This design was run with a modified .lib file in place of the original IHP SG13G2 PDK's. Gate delays, capacitances and power were changed (see the excerpt below), so these are not the results of the original IHP SG13G2. The PDK's .lef, .gds and wire RC files are unchanged.

==> config.mk <==
export PLATFORM = ihp-sg13g2
export DESIGN_NAME = reset_seq
export DESIGN_NICKNAME = d
export VERILOG_FILES = /design/src/rtl/reset_seq_pkg.sv /design/src/rtl/reset_seq_sync.sv /design/src/rtl/reset_seq.sv
export SDC_FILE = /design/constraint.sdc
export NUM_CORES = 1
export LEC_CHECK = 0
export ABC_AREA = 1
export BUFFER_PORTS_ARGS = -buffer_cell sg13g2_buf_1
export CORE_ASPECT_RATIO = 0.9
export CORE_MARGIN = 20
export CORE_UTILIZATION = 55
export DETAILED_ROUTE_END_ITERATION = 12
export LIB_FILES = /design/modified/sg13g2_stdcell_typ_1p20V_25C.lib
export PLACE_DENSITY = 0.76
export SLEW_MARGIN = 10
export SYNTH_ARGS = -nofsm -noshare
export SYNTH_HDL_FRONTEND = slang
export SYNTH_HIERARCHICAL = 1
export SYNTH_SLANG_ARGS = --single-unit
export TNS_END_PERCENT = 100
==> constraint.sdc <==
create_clock -name clk_i -period 1.6 [get_ports clk_i]
set_input_delay 0.08 -clock clk_i [delete_from_list [all_inputs] [get_ports clk_i]]
set_output_delay 0.08 -clock clk_i [all_outputs]
set_load 0.005 [all_outputs]
==> src/rtl/reset_seq_pkg.sv <==
// Shared definitions for the reset sequencer: state encoding and counter sizing.
package reset_seq_pkg;

    localparam int STATE_W = 3;

    typedef enum logic [STATE_W-1:0] {
        S_RESET     = 3'd0,
        S_WAIT_LOCK = 3'd1,
        S_HOLD      = 3'd2,
        S_RELEASE   = 3'd3,
        S_RUN       = 3'd4
    } state_t;

    // One spare bit so the terminal count compares without wrapping.
    function automatic int cnt_width(input int hold_cycles, input int stage_gap);
        int m;
        m = (hold_cycles > stage_gap) ? hold_cycles : stage_gap;
        return $clog2(m) + 1;
    endfunction

endpackage

==> src/rtl/reset_seq_sync.sv <==
// Multi-flop synchroniser for an asynchronous level input, cleared by a synchronous reset.
module reset_seq_sync #(
    parameter int STAGES = 2
) (
    input  logic clk_i,
    input  logic rst_i,
    input  logic d_i,
    output logic q_o
);

    logic [STAGES-1:0] r_chain;

    // Shift the asynchronous level through the chain; the last flop is the safe copy.
    always_ff @(posedge clk_i) begin
        if (rst_i) begin
            r_chain <= '0;
        end else begin
            r_chain <= {r_chain[STAGES-2:0], d_i};
        end
    end

    assign q_o = r_chain[STAGES-1];

endmodule

==> src/rtl/reset_seq.sv <==
// Ordered reset release: waits for stable PLL lock, then frees each downstream reset in turn.
module reset_seq
    import reset_seq_pkg::*;
#(
    parameter int NUM_RST     = 3,
    parameter int HOLD_CYCLES = 1024,
    parameter int STAGE_GAP   = 16,
    parameter int SYNC_STAGES = 2
) (
    input  logic               clk_i,
    input  logic               rst_i,
    input  logic               pll_locked_i,
    input  logic               soft_rst_i,
    output logic [NUM_RST-1:0] rst_o,
    output logic               ready_o,
    output logic               lock_lost_o,
    output logic [STATE_W-1:0] state_o
);

    localparam int CW = cnt_width(HOLD_CYCLES, STAGE_GAP);
    localparam int IW = (NUM_RST > 1) ? $clog2(NUM_RST) : 1;

    logic              w_locked;
    logic              w_abort;
    state_t            r_state;
    logic [CW-1:0]     r_hold_cnt;
    logic [CW-1:0]     r_gap_cnt;
    logic [IW-1:0]     r_idx;
    logic [NUM_RST-1:0] r_rst;
    logic              r_ready;
    logic              r_lock_lost;

    reset_seq_sync #(
        .STAGES (SYNC_STAGES)
    ) u_lock_sync (
        .clk_i (clk_i),
        .rst_i (rst_i),
        .d_i   (pll_locked_i),
        .q_o   (w_locked)
    );

    assign w_abort = ~w_locked | soft_rst_i;

    // Sequencer FSM with its counters and all registered outputs.
    always_ff @(posedge clk_i) begin
        if (rst_i) begin
            r_state     <= S_RESET;
            r_hold_cnt  <= '0;
            r_gap_cnt   <= '0;
            r_idx       <= '0;
            r_rst       <= '1;
            r_ready     <= 1'b0;
            r_lock_lost <= 1'b0;
        end else begin
            r_lock_lost <= 1'b0;
            case (r_state)
                S_RESET: begin
                    r_state    <= S_WAIT_LOCK;
                    r_hold_cnt <= '0;
                    r_gap_cnt  <= '0;
                    r_idx      <= '0;
                end
                S_WAIT_LOCK: begin
                    r_rst   <= '1;
                    r_ready <= 1'b0;
                    if (w_locked && !soft_rst_i) begin
                        r_state    <= S_HOLD;
                        r_hold_cnt <= '0;
                    end else begin
                        r_hold_cnt <= '0;
                    end
                end
                S_HOLD: begin
                    if (w_abort) begin
                        r_state    <= S_WAIT_LOCK;
                        r_hold_cnt <= '0;
                    end else if (r_hold_cnt == CW'(HOLD_CYCLES - 1)) begin
                        r_rst[0]   <= 1'b0;
                        r_hold_cnt <= '0;
                        r_gap_cnt  <= '0;
                        r_idx      <= IW'(1);
                        if (NUM_RST == 1) begin
                            r_ready <= 1'b1;
                            r_state <= S_RUN;
                        end else begin
                            r_state <= S_RELEASE;
                        end
                    end else begin
                        r_hold_cnt <= r_hold_cnt + CW'(1);
                    end
                end
                S_RELEASE: begin
                    if (w_abort) begin
                        r_rst       <= '1;
                        r_ready     <= 1'b0;
                        r_lock_lost <= ~w_locked;
                        r_state     <= S_WAIT_LOCK;
                        r_gap_cnt   <= '0;
                        r_idx       <= '0;
                    end else if (r_gap_cnt == CW'(STAGE_GAP - 1)) begin
                        r_rst[r_idx] <= 1'b0;
                        r_gap_cnt    <= '0;
                        // The last bit going low completes the sequence on the same edge.
                        if (r_idx == IW'(NUM_RST - 1)) begin
                            r_ready <= 1'b1;
                            r_state <= S_RUN;
                            r_idx   <= '0;
                        end else begin
                            r_idx <= r_idx + IW'(1);
                        end
                    end else begin
                        r_gap_cnt <= r_gap_cnt + CW'(1);
                    end
                end
                S_RUN: begin
                    if (w_abort) begin
                        r_rst       <= '1;
                        r_ready     <= 1'b0;
                        r_lock_lost <= ~w_locked;
                        r_state     <= S_WAIT_LOCK;
                    end else begin
                        r_rst   <= '0;
                        r_ready <= 1'b1;
                    end
                end
                default: begin
                    r_state    <= S_RESET;
                    r_rst      <= '1;
                    r_ready    <= 1'b0;
                    r_hold_cnt <= '0;
                    r_gap_cnt  <= '0;
                    r_idx      <= '0;
                end
            endcase
        end
    end

    assign rst_o       = r_rst;
    assign ready_o     = r_ready;
    assign lock_lost_o = r_lock_lost;
    assign state_o     = r_state;

endmodule

==> ihp-sg13g2_excerpts/config.mk <==
# Some lines of ihp-sg13g2/config.mk
# The design's config.mk overrides what is set with ?=.
export DONT_USE_CELLS += \
sg13g2_lgcp_1 \
sg13g2_sighold \
sg13g2_slgcp_1 \
sg13g2_dfrbp_2
export IO_PLACER_V ?= Metal2
export IO_PLACER_H ?= Metal3
export MIN_ROUTING_LAYER    ?= Metal2
export MAX_ROUTING_LAYER    ?= Metal5
==> ihp-sg13g2_excerpts/tech.lef <==
# Some lines of ihp-sg13g2/lef/sg13g2_tech.lef
LAYER Metal1
  TYPE ROUTING ;
  DIRECTION HORIZONTAL ;
  PITCH 0.42 ;
  WIDTH 0.16 ;
END Metal1
LAYER Metal2
  TYPE ROUTING ;
  DIRECTION VERTICAL ;
  PITCH 0.48 ;
  WIDTH 0.20 ;
END Metal2
LAYER Metal3
  TYPE ROUTING ;
  DIRECTION HORIZONTAL ;
  PITCH 0.42 ;
  WIDTH 0.20 ;
END Metal3
LAYER Metal4
  TYPE ROUTING ;
  DIRECTION VERTICAL ;
  PITCH 0.48 ;
  WIDTH 0.20 ;
END Metal4
LAYER Metal5
  TYPE ROUTING ;
  DIRECTION HORIZONTAL ;
  PITCH 0.42 ;
  WIDTH 0.20 ;
END Metal5
# Some lines of ihp-sg13g2/lef/sg13g2_stdcell.lef
SITE CoreSite
  CLASS CORE ;
  SIZE 0.48 BY 3.78 ;
END CoreSite
==> ihp-sg13g2_excerpts/setRC.tcl <==
# Some lines of ihp-sg13g2/setRC.tcl
# kohm/um and pF/um, for estimates until the routed wires are extracted.
set_layer_rc -layer Metal2 -resistance 2.53519E-03 -capacitance 1.69121E-04
set_layer_rc -layer Metal3 -resistance 1.54329E-03 -capacitance 1.82832E-04
set_layer_rc -layer Metal4 -resistance 6.31424E-04 -capacitance 1.66454E-04
set_layer_rc -layer Metal5 -resistance 6.84051E-04 -capacitance 8.57431E-05
set_wire_rc -signal -resistance 2.07259E-03 -capacitance 1.73072E-04
set_wire_rc -clock -resistance 2.48603E-03 -capacitance 1.44812E-04
==> ihp-sg13g2_excerpts/modified/cells.lib <==
/* Modified .lib (not the original IHP SG13G2 values) */
/* An excerpt, not the whole library; the values are the modified ones that the flow read. Cells:
   for some kinds of gate, the type with the most instances after synthesis of the first run. Some
   cells of the worst setup path after synthesis of the first run are included. Some of that path's
   arcs have their delay table, with only the index points near the path's slews and loads. Further
   tables are examples, with their first few index points only. Everything else is left out. */
/* /design/modified/sg13g2_stdcell_typ_1p20V_25C.lib (modified) */
library (sg13g2_stdcell_typ_1p20V_25C) {
  delay_model : table_lookup;
  capacitive_load_unit (1,pf);
  leakage_power_unit : "1pW";
  time_unit : "1ns";
  voltage_unit : "1V";
  nom_voltage : 1.2;
  power_lut_template (POWER_7x7ds1) {
    variable_1 : input_transition_time;
    variable_2 : total_output_net_capacitance;
  }
  lu_table_template (TIMING_DELAY_7x7ds1) {
    variable_1 : input_net_transition;
    variable_2 : total_output_net_capacitance;
  }
  power_lut_template (passive_POWER_7x1ds1) {
    variable_1 : input_transition_time;
  }
  cell (sg13g2_a21oi_1) {
    area : 9.072;
    cell_leakage_power : 77.8444;
    pin (Y) {
      direction : "output";
      function : "!((A1*A2)+B1)";
      timing () {
        related_pin : "A2";
        timing_sense : negative_unate;
        timing_type : combinational;
        cell_fall (TIMING_DELAY_7x7ds1) {
          index_1 ("0.0186, 0.0966");
          index_2 ("0.001, 0.0234, 0.039");
          values ( \
            "0.0524717, 0.165892, 0.242704", \
            "0.0870302, 0.2107, 0.288149" \
          );
        }
      }
    }
    pin (A1) {
      direction : "input";
      capacitance : 0.00217002;
    }
    pin (A2) {
      direction : "input";
      capacitance : 0.00219563;
    }
    pin (B1) {
      direction : "input";
      capacitance : 0.00207237;
    }
  }
  cell (sg13g2_and3_1) {
    area : 12.7008;
    cell_leakage_power : 209.727;
    pin (X) {
      direction : "output";
      function : "(A*B*C)";
      timing () {
        related_pin : "A";
        timing_sense : positive_unate;
        timing_type : combinational;
        cell_rise (TIMING_DELAY_7x7ds1) {
          index_1 ("0.0186, 0.0966");
          index_2 ("0.001, 0.0234, 0.039");
          values ( \
            "0.0988904, 0.182059, 0.230418", \
            "0.13387, 0.2176, 0.266276" \
          );
        }
      }
    }
    pin (A) {
      direction : "input";
      capacitance : 0.00271322;
    }
    pin (B) {
      direction : "input";
      capacitance : 0.00269042;
    }
    pin (C) {
      direction : "input";
      capacitance : 0.00269905;
    }
  }
  cell (sg13g2_buf_1) {
    area : 7.2576;
    cell_leakage_power : 95.9758;
    pin (X) {
      direction : "output";
      function : "A";
      timing () {
        related_pin : "A";
        timing_sense : positive_unate;
        timing_type : combinational;
        cell_rise (TIMING_DELAY_7x7ds1) {
          index_1 ("0.0186, 0.0966, 0.174");
          index_2 ("0.001, 0.0234, 0.039");
          values ( \
            "0.0596411, 0.138378, 0.190669", \
            "0.0995692, 0.179074, 0.23145", \
            "0.124546, 0.204935, 0.257212" \
          );
        }
      }
    }
    pin (A) {
      direction : "input";
      capacitance : 0.00174281;
    }
  }
  cell (sg13g2_dfrbpq_1) {
    area : 48.9888;
    cell_leakage_power : 735.143;
    pin (Q) {
      direction : "output";
      function : "IQ";
      timing () {
        related_pin : "CLK";
        timing_sense : non_unate;
        timing_type : rising_edge;
        cell_rise (TIMING_DELAY_7x7ds1) {
          index_1 ("0.0186, 0.0966");
          index_2 ("0.001, 0.0234");
          values ( \
            "0.2204, 0.312394", \
            "0.273375, 0.36618" \
          );
        }
      }
    }
    pin (CLK) {
      direction : "input";
      capacitance : 0.00204956;
      internal_power () {
        rise_power (passive_POWER_7x1ds1) {
          index_1 ("0.0186, 0.0966, 0.174");
          values ( \
            "0.0156865, 0.0151379, 0.0151754" \
          );
        }
      }
    }
    pin (D) {
      direction : "input";
      capacitance : 0.00105052;
    }
    pin (RESET_B) {
      direction : "input";
      capacitance : 0.00376413;
    }
    ff (IQ,IQN) {
      clear : "RESET_B'";
      clocked_on : "CLK";
      next_state : "D";
    }
  }
  cell (sg13g2_inv_1) {
    area : 5.4432;
    cell_leakage_power : 49.1425;
    pin (Y) {
      direction : "output";
      function : "!(A)";
      timing () {
        related_pin : "A";
        timing_sense : negative_unate;
        timing_type : combinational;
        cell_rise (TIMING_DELAY_7x7ds1) {
          index_1 ("0.0186, 0.0966");
          index_2 ("0.001, 0.0234");
          values ( \
            "0.0170687, 0.0704644", \
            "0.0330617, 0.105725" \
          );
        }
      }
    }
    pin (A) {
      direction : "input";
      capacitance : 0.00203589;
    }
  }
  cell (sg13g2_nand2_1) {
    area : 7.2576;
    cell_leakage_power : 117.806;
    pin (Y) {
      direction : "output";
      function : "!(A*B)";
      internal_power () {
        related_pin : "B";
        rise_power (POWER_7x7ds1) {
          index_1 ("0.0186, 0.0966");
          index_2 ("0.001, 0.0234, 0.039");
          values ( \
            "0.00197569, 0.00212513, 0.00210013", \
            "0.00182118, 0.00198725, 0.00199251" \
          );
        }
      }
    }
    pin (A) {
      direction : "input";
      capacitance : 0.00245304;
    }
    pin (B) {
      direction : "input";
      capacitance : 0.0025314;
    }
  }
  cell (sg13g2_nand2_2) {
    area : 10.8864;
    pin (Y) {
      direction : "output";
      function : "!(A*B)";
      timing () {
        related_pin : "A";
        timing_sense : negative_unate;
        timing_type : combinational;
        cell_fall (TIMING_DELAY_7x7ds1) {
          index_1 ("0.0186, 0.0966, 0.174");
          index_2 ("0.001, 0.0468");
          values ( \
            "0.0319228, 0.14776", \
            "0.0559638, 0.195368", \
            "0.0695283, 0.236719" \
          );
        }
      }
    }
    pin (A) {
      direction : "input";
      capacitance : 0.00475288;
    }
    pin (B) {
      direction : "input";
      capacitance : 0.00485616;
    }
  }
  cell (sg13g2_nand4_1) {
    area : 10.8864;
    pin (Y) {
      direction : "output";
      function : "!(A*B*C*D)";
      timing () {
        related_pin : "A";
        timing_sense : negative_unate;
        timing_type : combinational;
        cell_fall (TIMING_DELAY_7x7ds1) {
          index_1 ("0.0186, 0.0966");
          index_2 ("0.001, 0.0234, 0.039");
          values ( \
            "0.0657135, 0.271641, 0.412522", \
            "0.0957764, 0.309926, 0.451335" \
          );
        }
      }
    }
    pin (A) {
      direction : "input";
      capacitance : 0.00244038;
    }
    pin (B) {
      direction : "input";
      capacitance : 0.00255879;
    }
    pin (C) {
      direction : "input";
      capacitance : 0.00257471;
    }
    pin (D) {
      direction : "input";
      capacitance : 0.00254944;
    }
  }
  cell (sg13g2_nor2_1) {
    area : 7.2576;
    cell_leakage_power : 74.6312;
    pin (Y) {
      direction : "output";
      function : "!(A+B)";
      timing () {
        related_pin : "B";
        timing_sense : negative_unate;
        timing_type : combinational;
        cell_rise (TIMING_DELAY_7x7ds1) {
          index_1 ("0.0966, 0.174, 0.3294");
          index_2 ("0.001, 0.0234");
          values ( \
            "0.0624006, 0.217411", \
            "0.0756214, 0.253", \
            "0.0936642, 0.315507" \
          );
        }
      }
      internal_power () {
        related_pin : "B";
        rise_power (POWER_7x7ds1) {
          index_1 ("0.0186, 0.0966, 0.174");
          index_2 ("0.001, 0.0234, 0.039");
          values ( \
            "0.00255497, 0.00303285, 0.00303571", \
            "0.00245955, 0.00274313, 0.00278376", \
            "0.0026358, 0.00271783, 0.00273961" \
          );
        }
      }
    }
    pin (A) {
      direction : "input";
      capacitance : 0.00307109;
    }
    pin (B) {
      direction : "input";
      capacitance : 0.00294825;
    }
  }
  cell (sg13g2_nor2_2) {
    area : 10.8864;
    pin (Y) {
      direction : "output";
      function : "!(A+B)";
      timing () {
        related_pin : "B";
        timing_sense : negative_unate;
        timing_type : combinational;
        cell_rise (TIMING_DELAY_7x7ds1) {
          index_1 ("0.0186, 0.0966, 0.174");
          index_2 ("0.001, 0.0234");
          values ( \
            "0.0332352, 0.106269", \
            "0.0551958, 0.142569", \
            "0.0664962, 0.172926" \
          );
        }
      }
    }
    pin (A) {
      direction : "input";
      capacitance : 0.00586135;
    }
    pin (B) {
      direction : "input";
      capacitance : 0.00566036;
    }
  }
  cell (sg13g2_o21ai_1) {
    area : 9.072;
    cell_leakage_power : 110.177;
    pin (Y) {
      direction : "output";
      function : "!((A1+A2)*B1)";
      timing () {
        related_pin : "A1";
        timing_sense : negative_unate;
        timing_type : combinational;
        cell_rise (TIMING_DELAY_7x7ds1) {
          index_1 ("0.0186, 0.0966, 0.174");
          index_2 ("0.001, 0.0234");
          values ( \
            "0.0634994, 0.212446", \
            "0.0905809, 0.24323", \
            "0.10819, 0.269577" \
          );
        }
      }
    }
    pin (A1) {
      direction : "input";
      capacitance : 0.00273096;
    }
    pin (A2) {
      direction : "input";
      capacitance : 0.00270589;
    }
    pin (B1) {
      direction : "input";
      capacitance : 0.0025998;
    }
  }
  cell (sg13g2_or2_1) {
    area : 9.072;
    cell_leakage_power : 108.001;
    pin (X) {
      direction : "output";
      function : "(A+B)";
      timing () {
        related_pin : "A";
        timing_sense : positive_unate;
        timing_type : combinational;
        cell_rise (TIMING_DELAY_7x7ds1) {
          index_1 ("0.0186, 0.0966");
          index_2 ("0.001, 0.0234, 0.039");
          values ( \
            "0.0563667, 0.122341, 0.165774", \
            "0.0935304, 0.160028, 0.203514" \
          );
        }
      }
    }
    pin (A) {
      direction : "input";
      capacitance : 0.00234531;
    }
    pin (B) {
      direction : "input";
      capacitance : 0.00218226;
    }
  }
  cell (sg13g2_tiehi) {
    area : 7.2576;
    cell_leakage_power : 75.4859;
    pin (L_HI) {
      direction : "output";
      function : "1";
    }
  }
}
# results with the modified .lib
==> The excerpt's cells in the synthesized netlist of the first run <==
{ "synth_cells_by_type": {"columns": ["cell_type", "count", "area_um2"], "rows": [
  ["nand2_1", 36, 261.3],
  ["dfrbpq_1", 34, 1665.6],
  ["inv_1", 33, 179.6],
  ["nor2_1", 31, 225.0],
  ["a21oi_1", 23, 208.7],
  ["o21ai_1", 11, 99.8],
  ["nand2_2", 7, 76.2],
  ["nor2_2", 7, 76.2],
  ["nand4_1", 3, 32.7],
  ["and3_1", 2, 25.4],
  ["or2_1", 2, 18.1],
  ["buf_1", 2, 14.5],
  ["tiehi", 2, 14.5],
  ["other types (12)", 44, 428.1],
  ["total", 237, 3325.7]
]} }

==> Slew, load and delay along the worst setup path after synthesis of the first run <==
No wires, ideal clock.
{ "synth_path_start": {"path_type": "register to register", "launch_clock_arrival_ns": 0.0000} }
{ "synth_path_arcs": {"columns": ["cell_type", "arc", "edge_in_out", "input_transition_ns", "fanout", "output_load_pF", "cell_delay_ns"], "rows": [
  ["dfrbpq_1", "CLK to Q", "rise to rise", 0.0000, 3, 0.0096, 0.2431],
  ["nand2_2", "B to Y", "rise to fall", 0.0708, 3, 0.0104, 0.0825],
  ["nor2_2", "B to Y", "fall to rise", 0.0566, 3, 0.0098, 0.0753],
  ["nand2_2", "A to Y", "rise to fall", 0.0684, 3, 0.0097, 0.0721],
  ["nor2_2", "B to Y", "fall to rise", 0.0568, 2, 0.0045, 0.0566],
  ["nand4_1", "A to Y", "rise to fall", 0.0470, 5, 0.0126, 0.1844],
  ["nor2_1", "B to Y", "fall to rise", 0.2002, 2, 0.0042, 0.1048],
  ["a21oi_1", "A2 to Y", "rise to fall", 0.0892, 1, 0.0058, 0.1101],
  ["nor3_2", "B to Y", "fall to rise", 0.0791, 1, 0.0010, 0.0898]
]} }
{ "synth_capture": {"arrival_time_ns": 1.0187, "required_ns": 1.4216, "path_slack_ns": 0.4028} }

# results with the modified .lib
==> impl_metrics.env, run 1 <==
export IMPL_status="complete, no violations"
export IMPL_synth_top_area_share=0.501
export IMPL_cp_required_ns=1.67
export IMPL_worst_pin_slew_ns=0.187
export IMPL_drt_iter0_drc=95
export IMPL_crit_arrival_ns=1.55
export IMPL_r2r_cells=11
export IMPL_cts_tree="done"
export IMPL_finClkSkew_ns=0.00707
export IMPL_synth_area_per_cell_sq_um=14.0
export IMPL_max_freq_mhz=678
export IMPL_drv_fanout=0
export IMPL_ys_top_cells_by_area="dfrbpq_1 50%, nand2_1 7.9%, nor2_1 6.8%, a21oi_1 6.3%, inv_1 5.4%"
export IMPL_numPortBuffers=11
export IMPL_cts_buffer_depth=2
export IMPL_dieHeight_um=114
export IMPL_drive_above_1_share=0.107
export IMPL_layout_common_cells="39 x inv_1, 36 x nand2_1, 34 x tiehi"
export IMPL_whs_endpoint="u_lock_sync/r_chain[1]"
export IMPL_grt_overflow_total=0
export IMPL_htree_levels=3
export IMPL_worstSkewPairLatency_ns=0.26
export IMPL_hpwl_um=4020
export IMPL_ant_nets=0
export IMPL_finalWirelength_um=5140
export IMPL_nWellTaps=0
export IMPL_hp_class="primary input to register"
export IMPL_grtUsageTotal=0.0576
export IMPL_yosysSeqAreaShare=0.501
export IMPL_rr_startpoint="r_hold_cnt[6]"
export IMPL_setup_viol=0
export IMPL_wire_per_inst_um=16.7
export IMPL_end_kind="register"
export IMPL_slew_headroom=0.926
export IMPL_cp_max_fo=5
export IMPL_antenna_found_initial=0
export IMPL_die_area_sq_um=13900
export IMPL_vias=1589
export IMPL_cp_start_kind="register"
export IMPL_layout_commonest_cell="inv_1"
export IMPL_pwr_density_cell_nw_per_um2=730
export IMPL_dieWidth_um=122
export IMPL_cts_sinks=34
export IMPL_io_pins=12
export IMPL_drtPass1Iterations=4
export IMPL_power_uw=2850
export IMPL_netlist_area_sq_um=3330
export IMPL_rows=18
export IMPL_grt_max_degree=9
export IMPL_synth_cells=237
export IMPL_fin_util=0.703
export IMPL_r2r_slack_ns=0.12
export IMPL_crit_type="register to register"
export IMPL_ys_ff_latch=34
export IMPL_grt_pass1_vias=1574
export IMPL_synth_top_area_cell="dfrbpq_1"
export IMPL_start_util=0.599
export IMPL_final_nets=307
export IMPL_ir_drop_mv=6.33
export IMPL_cap_violations=0
export IMPL_hold_viol=0
export IMPL_p_leak_uw=0.145
export IMPL_syn_to_final_growth_pct=17.4
export IMPL_fin_hold_ws_ns=0.104
export IMPL_cp_startpoint="r_hold_cnt[6]"
export IMPL_grt_pass1_wl_um=8740
export IMPL_numCtsBuffers=9
export IMPL_min_path_cells=2
export IMPL_core_sq_um=5550
export IMPL_period_share=0.922
export IMPL_finalMaxSlewViolations=0
export IMPL_path_clk_slew_ns=0.04
export IMPL_remaining_drc_errors=0
export IMPL_ys_warnings_count=4
export IMPL_cts_root_buffer="buf_4"
export IMPL_antenna_cells=0
export IMPL_routed_via_density=5.18
export IMPL_hp_start="rst_i"
export IMPL_layout_min_cycle_time_ns=1.48
export IMPL_rr_endpoint="r_idx[1]"
export IMPL_gp_congestion=0.485
export IMPL_synth_distinct_cells=25
==> flip-flops by register name, summed over array words and instances (netlist names) <==
| name | cells |
|---|---|
| r_gap_cnt | 11 |
| r_hold_cnt | 11 |
| rst_o | 3 |
| state_o | 3 |
| r_idx | 2 |
| u_lock_sync/r_chain | 2 |
| lock_lost_o | 1 |
| ready_o | 1 |
==> where the power goes <==
group | switching, uW | total (uW) | internal (uW)
clock network | 167 | 503 | 335
registers | 36.4 | 1830 | 1790
logic | 282 | 522 | 240
==> cell families (layout without fill, tap and decap cells) <==
group           count (synthesis)  in the layout  share of synthesized area
compound gates                 38             38                      0.107
flops                          34             34                      0.501
other cells                     2             34                    0.00436
simple gates                  125            125                      0.323
buf+inv                        38             76                     0.0649
==> worst max-delay path by stage <==
stage,cells past startpoint,slack [ns],to
floorplan,8,0.40,r_gap_cnt[9]
global placement,10,0.11,r_gap_cnt[7]
detailed placement,10,0.12,r_gap_cnt[7]
CTS,10,0.11,r_gap_cnt[7]
global route,11,-0.0002,state_o[0]
finish,11,0.12,r_idx[1]
==> per-layer routing <==
metal | wire, um | global-route usage
Metal5 | 0 | 0
Metal3 | 2370 | 0.0954
Metal4 | 134 | 0
Metal2 | 2640 | 0.140
==> area by class of cell <==
type	instances	area (sq um)
Inverter	36	201
Timing Repair Buffer	25	192
Multi-Input combinational cell	163	1430
Sequential cell	34	1670
Tie cell	34	247
Fill cell	279	1650
Clock buffer	9	131
Clock inverter	6	32.7
==> per-stage QoR <==
stage                     worst slack [ns]  cell area [sq um]    TNS, ns  instances
after global routing             -0.000154               3900  -0.000154        307
after floorplan                      0.403               3560          0        269
after CTS                            0.106               3860          0        302
after detailed placement             0.120               3680          0        286
after global placement               0.106               3680          0        286
final                                0.125               3900          0        307
==> synth_stat cells <==
library cell   n
buf_1          2
and2_1         2
nor2b_2        1
inv_1         33
inv_2          3
a21oi_2        1
and3_1         2
nor3_1        15
or2_1          2
nand2_1       36
dfrbpq_1      34
nand2_2        7
nand3b_1       1
nor3_2         2
a21oi_1       23
nor2_2         7
nor2b_1        5
nand2b_1       3
a22oi_1        3
nand3_1        7
nor4_1         1
nand4_1        3
nor2_1        31
o21ai_1       11
tiehi          2
==> worst max-delay path, stage by stage (launching register included) <==
cell and delay [ns]:
dfrbpq_1 0.29, nand2_2 0.08, nor2_1 0.09, nand2_2 0.07, nor3_2 0.10, nand2_1 0.10, a21oi_2 0.14, buf_1 0.12
nand2_1 0.11, nand2_1 0.06, inv_1 0.03, nor3_1 0.09
==> timing repair <==
item                                    4_1_cts  5_1_grt
resized for setup                             0        2
hold buffers                                  1        0
endpoints found under the setup margin        0        6
setup buffers                                 0        5
hold endpoints to repair                      1        0
Power figures use the tool's default switching activity.
==> inputs of run 2 (changes only) <==
--- a/config.mk
+++ b/config.mk
@@ -7,12 +7,12 @@
 export LEC_CHECK = 0
 export ABC_AREA = 1
 export BUFFER_PORTS_ARGS = -buffer_cell sg13g2_buf_1
-export CORE_ASPECT_RATIO = 0.9
+export CORE_ASPECT_RATIO = 0.8
 export CORE_MARGIN = 20
 export CORE_UTILIZATION = 55
 export DETAILED_ROUTE_END_ITERATION = 12
 export LIB_FILES = /design/modified/sg13g2_stdcell_typ_1p20V_25C.lib
-export PLACE_DENSITY = 0.76
+export PLACE_DENSITY_LB_ADDON = 0.3
 export SLEW_MARGIN = 10
 export SYNTH_ARGS = -nofsm -noshare
 export SYNTH_HDL_FRONTEND = slang
# results with the modified .lib
==> run 2 against run 1 <==
Total power decreased by 1.1%. Final area fell by 1.3%. Clock skew down 0.0020 ns. Highest routed layer unchanged. Final cell count is 2.3% lower.
==> impl_metrics.env, run 2 (synthesis results as in run 1) <==
export IMPL_intPower_uw=2340
export IMPL_end_kind="register"
export IMPL_htree_levels=3
export IMPL_final_nets=300
export IMPL_power_uw=2820
export IMPL_p_sw_frac=0.171
export IMPL_routed_via_density=5.17
export IMPL_fin_tns_setup_ns=0
export IMPL_gp_congestion=0.507
export IMPL_top_regs="r_gap_cnt x11, r_hold_cnt x11"
export IMPL_design_area_sq_um=3850
export IMPL_grt_pass1_wl_um=8420
export IMPL_finalWirelength_um=4980
export IMPL_finalMaxSlewViolations=0
export IMPL_drive_above_1_share=0.107
export IMPL_dieWidth_um=127
export IMPL_layout_min_cycle_time_ns=1.42
export IMPL_numCtsBuffers=9
export IMPL_status="complete, no violations"
export IMPL_p_leak_uw=0.142
export IMPL_die_area_sq_um=13900
export IMPL_antenna_cells=0
export IMPL_p_seq_frac=0.646
export IMPL_cp_required_ns=1.66
export IMPL_grt_max_degree=9
export IMPL_dpl_cell_area_sq_um=3670
export IMPL_wl_metal2_um=2450
export IMPL_period_share=0.890
export IMPL_io_pins=12
export IMPL_ant_nets=0
export IMPL_wire_per_inst_um=16.6
export IMPL_remaining_drc_errors=0
export IMPL_nWellTaps=0
export IMPL_max_freq_mhz=703
export IMPL_ir_drop_mv=5.78
export IMPL_p_clk_frac=0.177
export IMPL_layout_common_cells="39 x inv_1, 35 x nand2_1, 34 x dfrbpq_1, 34 x tiehi, 31 x nor2_1"
export IMPL_cts_buffer_depth=2
export IMPL_path_clk_slew_ns=0.04
export IMPL_syn_to_final_growth_pct=15.8
export IMPL_vias=1551
export IMPL_cts_sinks=34
export IMPL_finClkSkew_ns=0.00506
export IMPL_setup_viol=0
export IMPL_crit_type="register to register"
export IMPL_cp_max_fo=8
export IMPL_layout_commonest_cell="inv_1"
export IMPL_drv_fanout=0
export IMPL_grtUsageTotal=0.0544
export IMPL_fin_util=0.694
export IMPL_p_sw_uw=482
export IMPL_comb_power_share=0.176
export IMPL_post_cts_setup_buffers=0
export IMPL_rows=17
export IMPL_crit_arrival_ns=1.48
export IMPL_dr_wl_metal4_um=87
export IMPL_cts_root_buffer="buf_4"
export IMPL_core_sq_um=5550
export IMPL_fin_hold_ws_ns=0.0439
export IMPL_hp_class="primary input to register"
export IMPL_pwr_density_cell_nw_per_um2=732
export IMPL_drtPass1Iterations=4
export IMPL_cp_start_kind="register"
export IMPL_grt_pass1_vias=1598
export IMPL_antenna_found_initial=0
export IMPL_drt_iter0_drc=72
export IMPL_worst_pin_slew_ns=0.267
export IMPL_slew_headroom=0.893
export IMPL_numPortBuffers=11
export IMPL_hpwl_um=3950
export IMPL_hold_viol=0
export IMPL_dieHeight_um=110
export IMPL_rsz0062_at_grt="false"
export IMPL_worstSkewPairLatency_ns=0.26
export IMPL_grt_overflow_total=0
export IMPL_cts_tree="done"
export IMPL_start_util=0.599
export IMPL_dr_wl_metal3_um=2450
export IMPL_cap_violations=0
-- run 2: worst paths after layout --
check                               from                      to  slack, ns  depth (start not counted)
hold / removal                     rst_i  u_lock_sync/r_chain[0]       0.04                          2
setup reg to reg              state_o[1]           r_hold_cnt[6]       0.18                          8
hold reg to reg   u_lock_sync/r_chain[0]  u_lock_sync/r_chain[1]       0.33                          2
setup / recovery              state_o[1]           r_hold_cnt[6]       0.18                          8
-- run 2: through the flow --
stage / setup WS (ns) / std cells
after global placement: 0.186 / 284
after CTS: 0.142 / 300
after floorplan: 0.403 / 269
after global routing: 0.0169 / 300
after detailed placement: 0.167 / 284
final: 0.177 / 300
-- run 2: layout make-up --
class	count	area [sq um]
clock buffer	9	131
clock inverter	6	32.7
fill	306	1700
inverter	36	201
multi-input combinational	163	1430
sequential	34	1670
tie	34	247
timing repair buffer	18	142
-- run 2: critical path, cell delays in order, from the launching register on --
cell and delay, ns:
dfrbpq_1 0.29, inv_1 0.05, nor2_2 0.08, nand2_1 0.15, nand2_2 0.12, inv_1 0.13
a21oi_1 0.16, inv_2 0.09, nor3_1 0.14
-- run 2: power by group through the flow --
| stage | registers [uW] | logic (uW) | clock network, uW |
|---|---|---|---|
| final | 1820 | 497 | 499 |
| after global routing | 1830 | 561 | 548 |
| after CTS | 1820 | 487 | 511 |
| after detailed placement | 1840 | 482 | 0 |
| after global placement | 1840 | 475 | 0 |
| after floorplan | 1840 | 327 | 0 |
-- run 2: what timing repair did --
action	in CTS	in global routing
endpoints found under the setup margin	0	5
endpoints found under the hold margin	1	0
resized for setup	0	2
hold buffers	1	0
-- run 2: metal layers --
metal	up-vias	share of wire	track usage
Metal1	869	-	-
Metal2	666	0.49	0.122
Metal3	16	0.49	0.0982
Metal4	0	0.017	0
Metal5	-	0	0
==> inputs of run 3 (changes only) <==
--- a/config.mk
+++ b/config.mk
@@ -16,6 +16,5 @@
 export SLEW_MARGIN = 10
 export SYNTH_ARGS = -nofsm -noshare
 export SYNTH_HDL_FRONTEND = slang
-export SYNTH_HIERARCHICAL = 1
 export SYNTH_SLANG_ARGS = --single-unit
 export TNS_END_PERCENT = 100
# results with the modified .lib
==> run 3 against run 2 <==
Synthesized cell count grew 2.1%. Combinational power shrank 14%. Via count grew 4.1%. Final area grew 0.38%. Final cell count grew 0.67%. Clock power grew 2%. Register-to-register slack gained 0.02 ns. Worst hold slack gained 0.036 ns. Critical endpoint is now r_gap_cnt[10]. Worst setup slack gained 0.018 ns. Clock skew grew 0.0033 ns. Highest routed layer is now Metal5. Largest cell class unchanged. Die area grew 0.97%.
==> impl_metrics.env, run 3 <==
export IMPL_power_uw=2720
export IMPL_grtUsageTotal=0.0562
export IMPL_cp_required_ns=1.69
export IMPL_synth_distinct_cells=23
export IMPL_numPortBuffers=11
export IMPL_rr_endpoint="r_gap_cnt[10]"
export IMPL_netlist_area_sq_um=3370
export IMPL_hp_start="rst_i"
export IMPL_fin_ws_ns=0.195
export IMPL_ys_ff_latch=34
export IMPL_synthXorXnorAreaFrac=0
export IMPL_dieWidth_um=128
export IMPL_dieHeight_um=110
export IMPL_synth_area_per_cell_sq_um=13.9
export IMPL_rr_startpoint="r_hold_cnt[1]"
export IMPL_yosysMostFrequentCell="nand2_1"
export IMPL_wire_per_inst_um=16.7
export IMPL_cp_max_fo=8
export IMPL_grt_pass1_wl_um=8830
export IMPL_finClkSkew_ns=0.00834
export IMPL_htree_levels=3
export IMPL_ys_top_cells_by_area="dfrbpq_1 49%, nand2_1 8.4%, a21oi_1 6.2%, inv_1 5.5%, nor2_1 5.2%"
export IMPL_cap_violations=0
export IMPL_period_share=0.878
export IMPL_vias=1615
export IMPL_remaining_drc_errors=0
export IMPL_crit_arrival_ns=1.49
export IMPL_cts_buffer_depth=2
export IMPL_yosys_area_share_simple=0.319
export IMPL_fin_tns_setup_ns=0
export IMPL_cp_start_kind="register"
export IMPL_layout_common_cells="40 x inv_1, 39 x nand2_1, 34 x dfrbpq_1, 34 x tiehi, 24 x nor2_1"
export IMPL_post_cts_setup_buffers=0
export IMPL_synth_compound_area_frac=0.110
export IMPL_hp_class="primary input to register"
export IMPL_finalWirelength_um=5040
export IMPL_synth_top_area_cell="dfrbpq_1"
export IMPL_hold_buffers=1
export IMPL_status="complete, no violations"
export IMPL_r2r_slack_ns=0.19
export IMPL_cts_root_buffer="buf_4"
export IMPL_synth_top_area_share=0.494
export IMPL_ant_nets=0
export IMPL_synth_mux_area_frac=0
export IMPL_grt_overflow_total=0
export IMPL_pwr_density_cell_nw_per_um2=705
export IMPL_pre_cts_ws_ns=0.193
export IMPL_synth_cells=242
export IMPL_rows=17
export IMPL_final_nets=302
export IMPL_final_cells=302
export IMPL_setup_viol=0
export IMPL_io_pins=12
export IMPL_routed_via_density=5.35
export IMPL_whs_endpoint="state_o[2]"
export IMPL_ir_drop_mv=3.89
export IMPL_worst_pin_slew_ns=0.262
export IMPL_gp_congestion=0.463
export IMPL_layout_min_cycle_time_ns=1.41
export IMPL_rsz0062_at_grt="false"
export IMPL_worstSkewPairLatency_ns=0.26
export IMPL_layout_commonest_cell="inv_1"
export IMPL_path_clk_slew_ns=0.05
export IMPL_drt_iter0_drc=93
export IMPL_nWellTaps=0
export IMPL_slew_headroom=0.895
export IMPL_syn_to_final_growth_pct=14.6
export IMPL_r2r_cells=8
export IMPL_core_sq_um=5610
export IMPL_finalMaxSlewViolations=0
export IMPL_cts_tree="done"
export IMPL_top_regs="r_gap_cnt x11, r_hold_cnt x11"
export IMPL_numCtsBuffers=9
export IMPL_drtPass1Iterations=4
export IMPL_drv_fanout=0
export IMPL_ys_warnings_count=1
export IMPL_hpwl_um=3980
export IMPL_cts_sinks=34
export IMPL_grt_max_degree=9
export IMPL_antenna_cells=0
export IMPL_grt_pass1_vias=1647
export IMPL_die_area_sq_um=14000
export IMPL_max_freq_mhz=712
export IMPL_fin_hold_ws_ns=0.0804
export IMPL_dp_cells=286
export IMPL_ctsResizeCount=0
export IMPL_crit_type="register to register"
export IMPL_yosysSeqAreaShare=0.494
export IMPL_hold_viol=0
export IMPL_synth_ff_type="dfrbpq_1"
export IMPL_synth_comb_area_leader="simple AND/OR/NAND/NOR gates"
export IMPL_antenna_found_initial=0
export IMPL_min_path_cells=2
export IMPL_synth_common_cells="39 x nand2_1, 34 x dfrbpq_1, 34 x inv_1"
export IMPL_start_util=0.601
export IMPL_end_kind="register"
export IMPL_p_leak_uw=0.155
export IMPL_drive_above_1_share=0.103
==> run 3: cell count changes after synthesis, moves of 2 or more <==
cell      change
nor2b_1       +3
nand3_1       +8
a22oi_1       -2
and2_1        -2
nor2_1        -7
a21oi_2       +2
nand2b_1      +3
nor2_2        -2
or2_1         -2
nand2_1       +3
==> run 3: through the flow <==
stage | utilization | instance area [sq um]
final | 0.689 | 3870
after detailed placement | 0.657 | 3690
after global placement | 0.657 | 3690
after floorplan | - | 3610
after global routing | 0.689 | 3870
after CTS | 0.689 | 3870
==> run 3: routing by layer <==
metal | share of wire | wire (um) | up-vias | track usage
Metal1 | - | - | 883 | -
Metal2 | 0.52 | 2610 | 696 | 0.131
Metal3 | 0.45 | 2280 | 33 | 0.0973
Metal4 | 0.027 | 136 | 3 | 0
Metal5 | 0.0022 | 11 | - | 0
==> run 3: worst max-delay path: stages (launching register included) <==
cell      delay [ns]
dfrbpq_1        0.28
nand2_1         0.10
nor3_1          0.17
nand4_1         0.17
nand2_2         0.11
nand2_2         0.09
buf_2           0.16
nand2_1         0.06
a21oi_2         0.08
==> run 3: kinds of logic after synthesis <==
logic type / Yosys count
other cells: 1
flops: 34
buf+inv: 42
compound gates: 39
simple gates: 126
==> run 3: layout make-up <==
type / instances / area, sq um
multi-input cells: 165 / 1450
repair buffers: 16 / 127
clock buffers: 9 / 131
flip-flops and latches: 34 / 1670
tie cells: 34 / 247
clock inverters: 6 / 32.7
fillers: 283 / 1750
inverters: 38 / 214
==> run 3: how the worst max path moves through the flow <==
stage	startpoint	endpoint	slack [ns]
6_report	r_hold_cnt[1]	r_gap_cnt[10]	0.19
5_1_grt	state_o[0]	r_gap_cnt[10]	0.04
4_1_cts	state_o[1]	r_gap_cnt[8]	0.17
3_5_place_dp	state_o[1]	r_gap_cnt[8]	0.19
3_3_place_gp	state_o[1]	r_gap_cnt[8]	0.26
2_1_floorplan	state_o[2]	r_hold_cnt[9]	0.44
==> run 3: where the power goes <==
group          total [uW]  internal (uW)  switching [uW]
logic                 428            196             232
registers            1790           1760            31.8
clock network         509            336             173
total                2720           2290             438
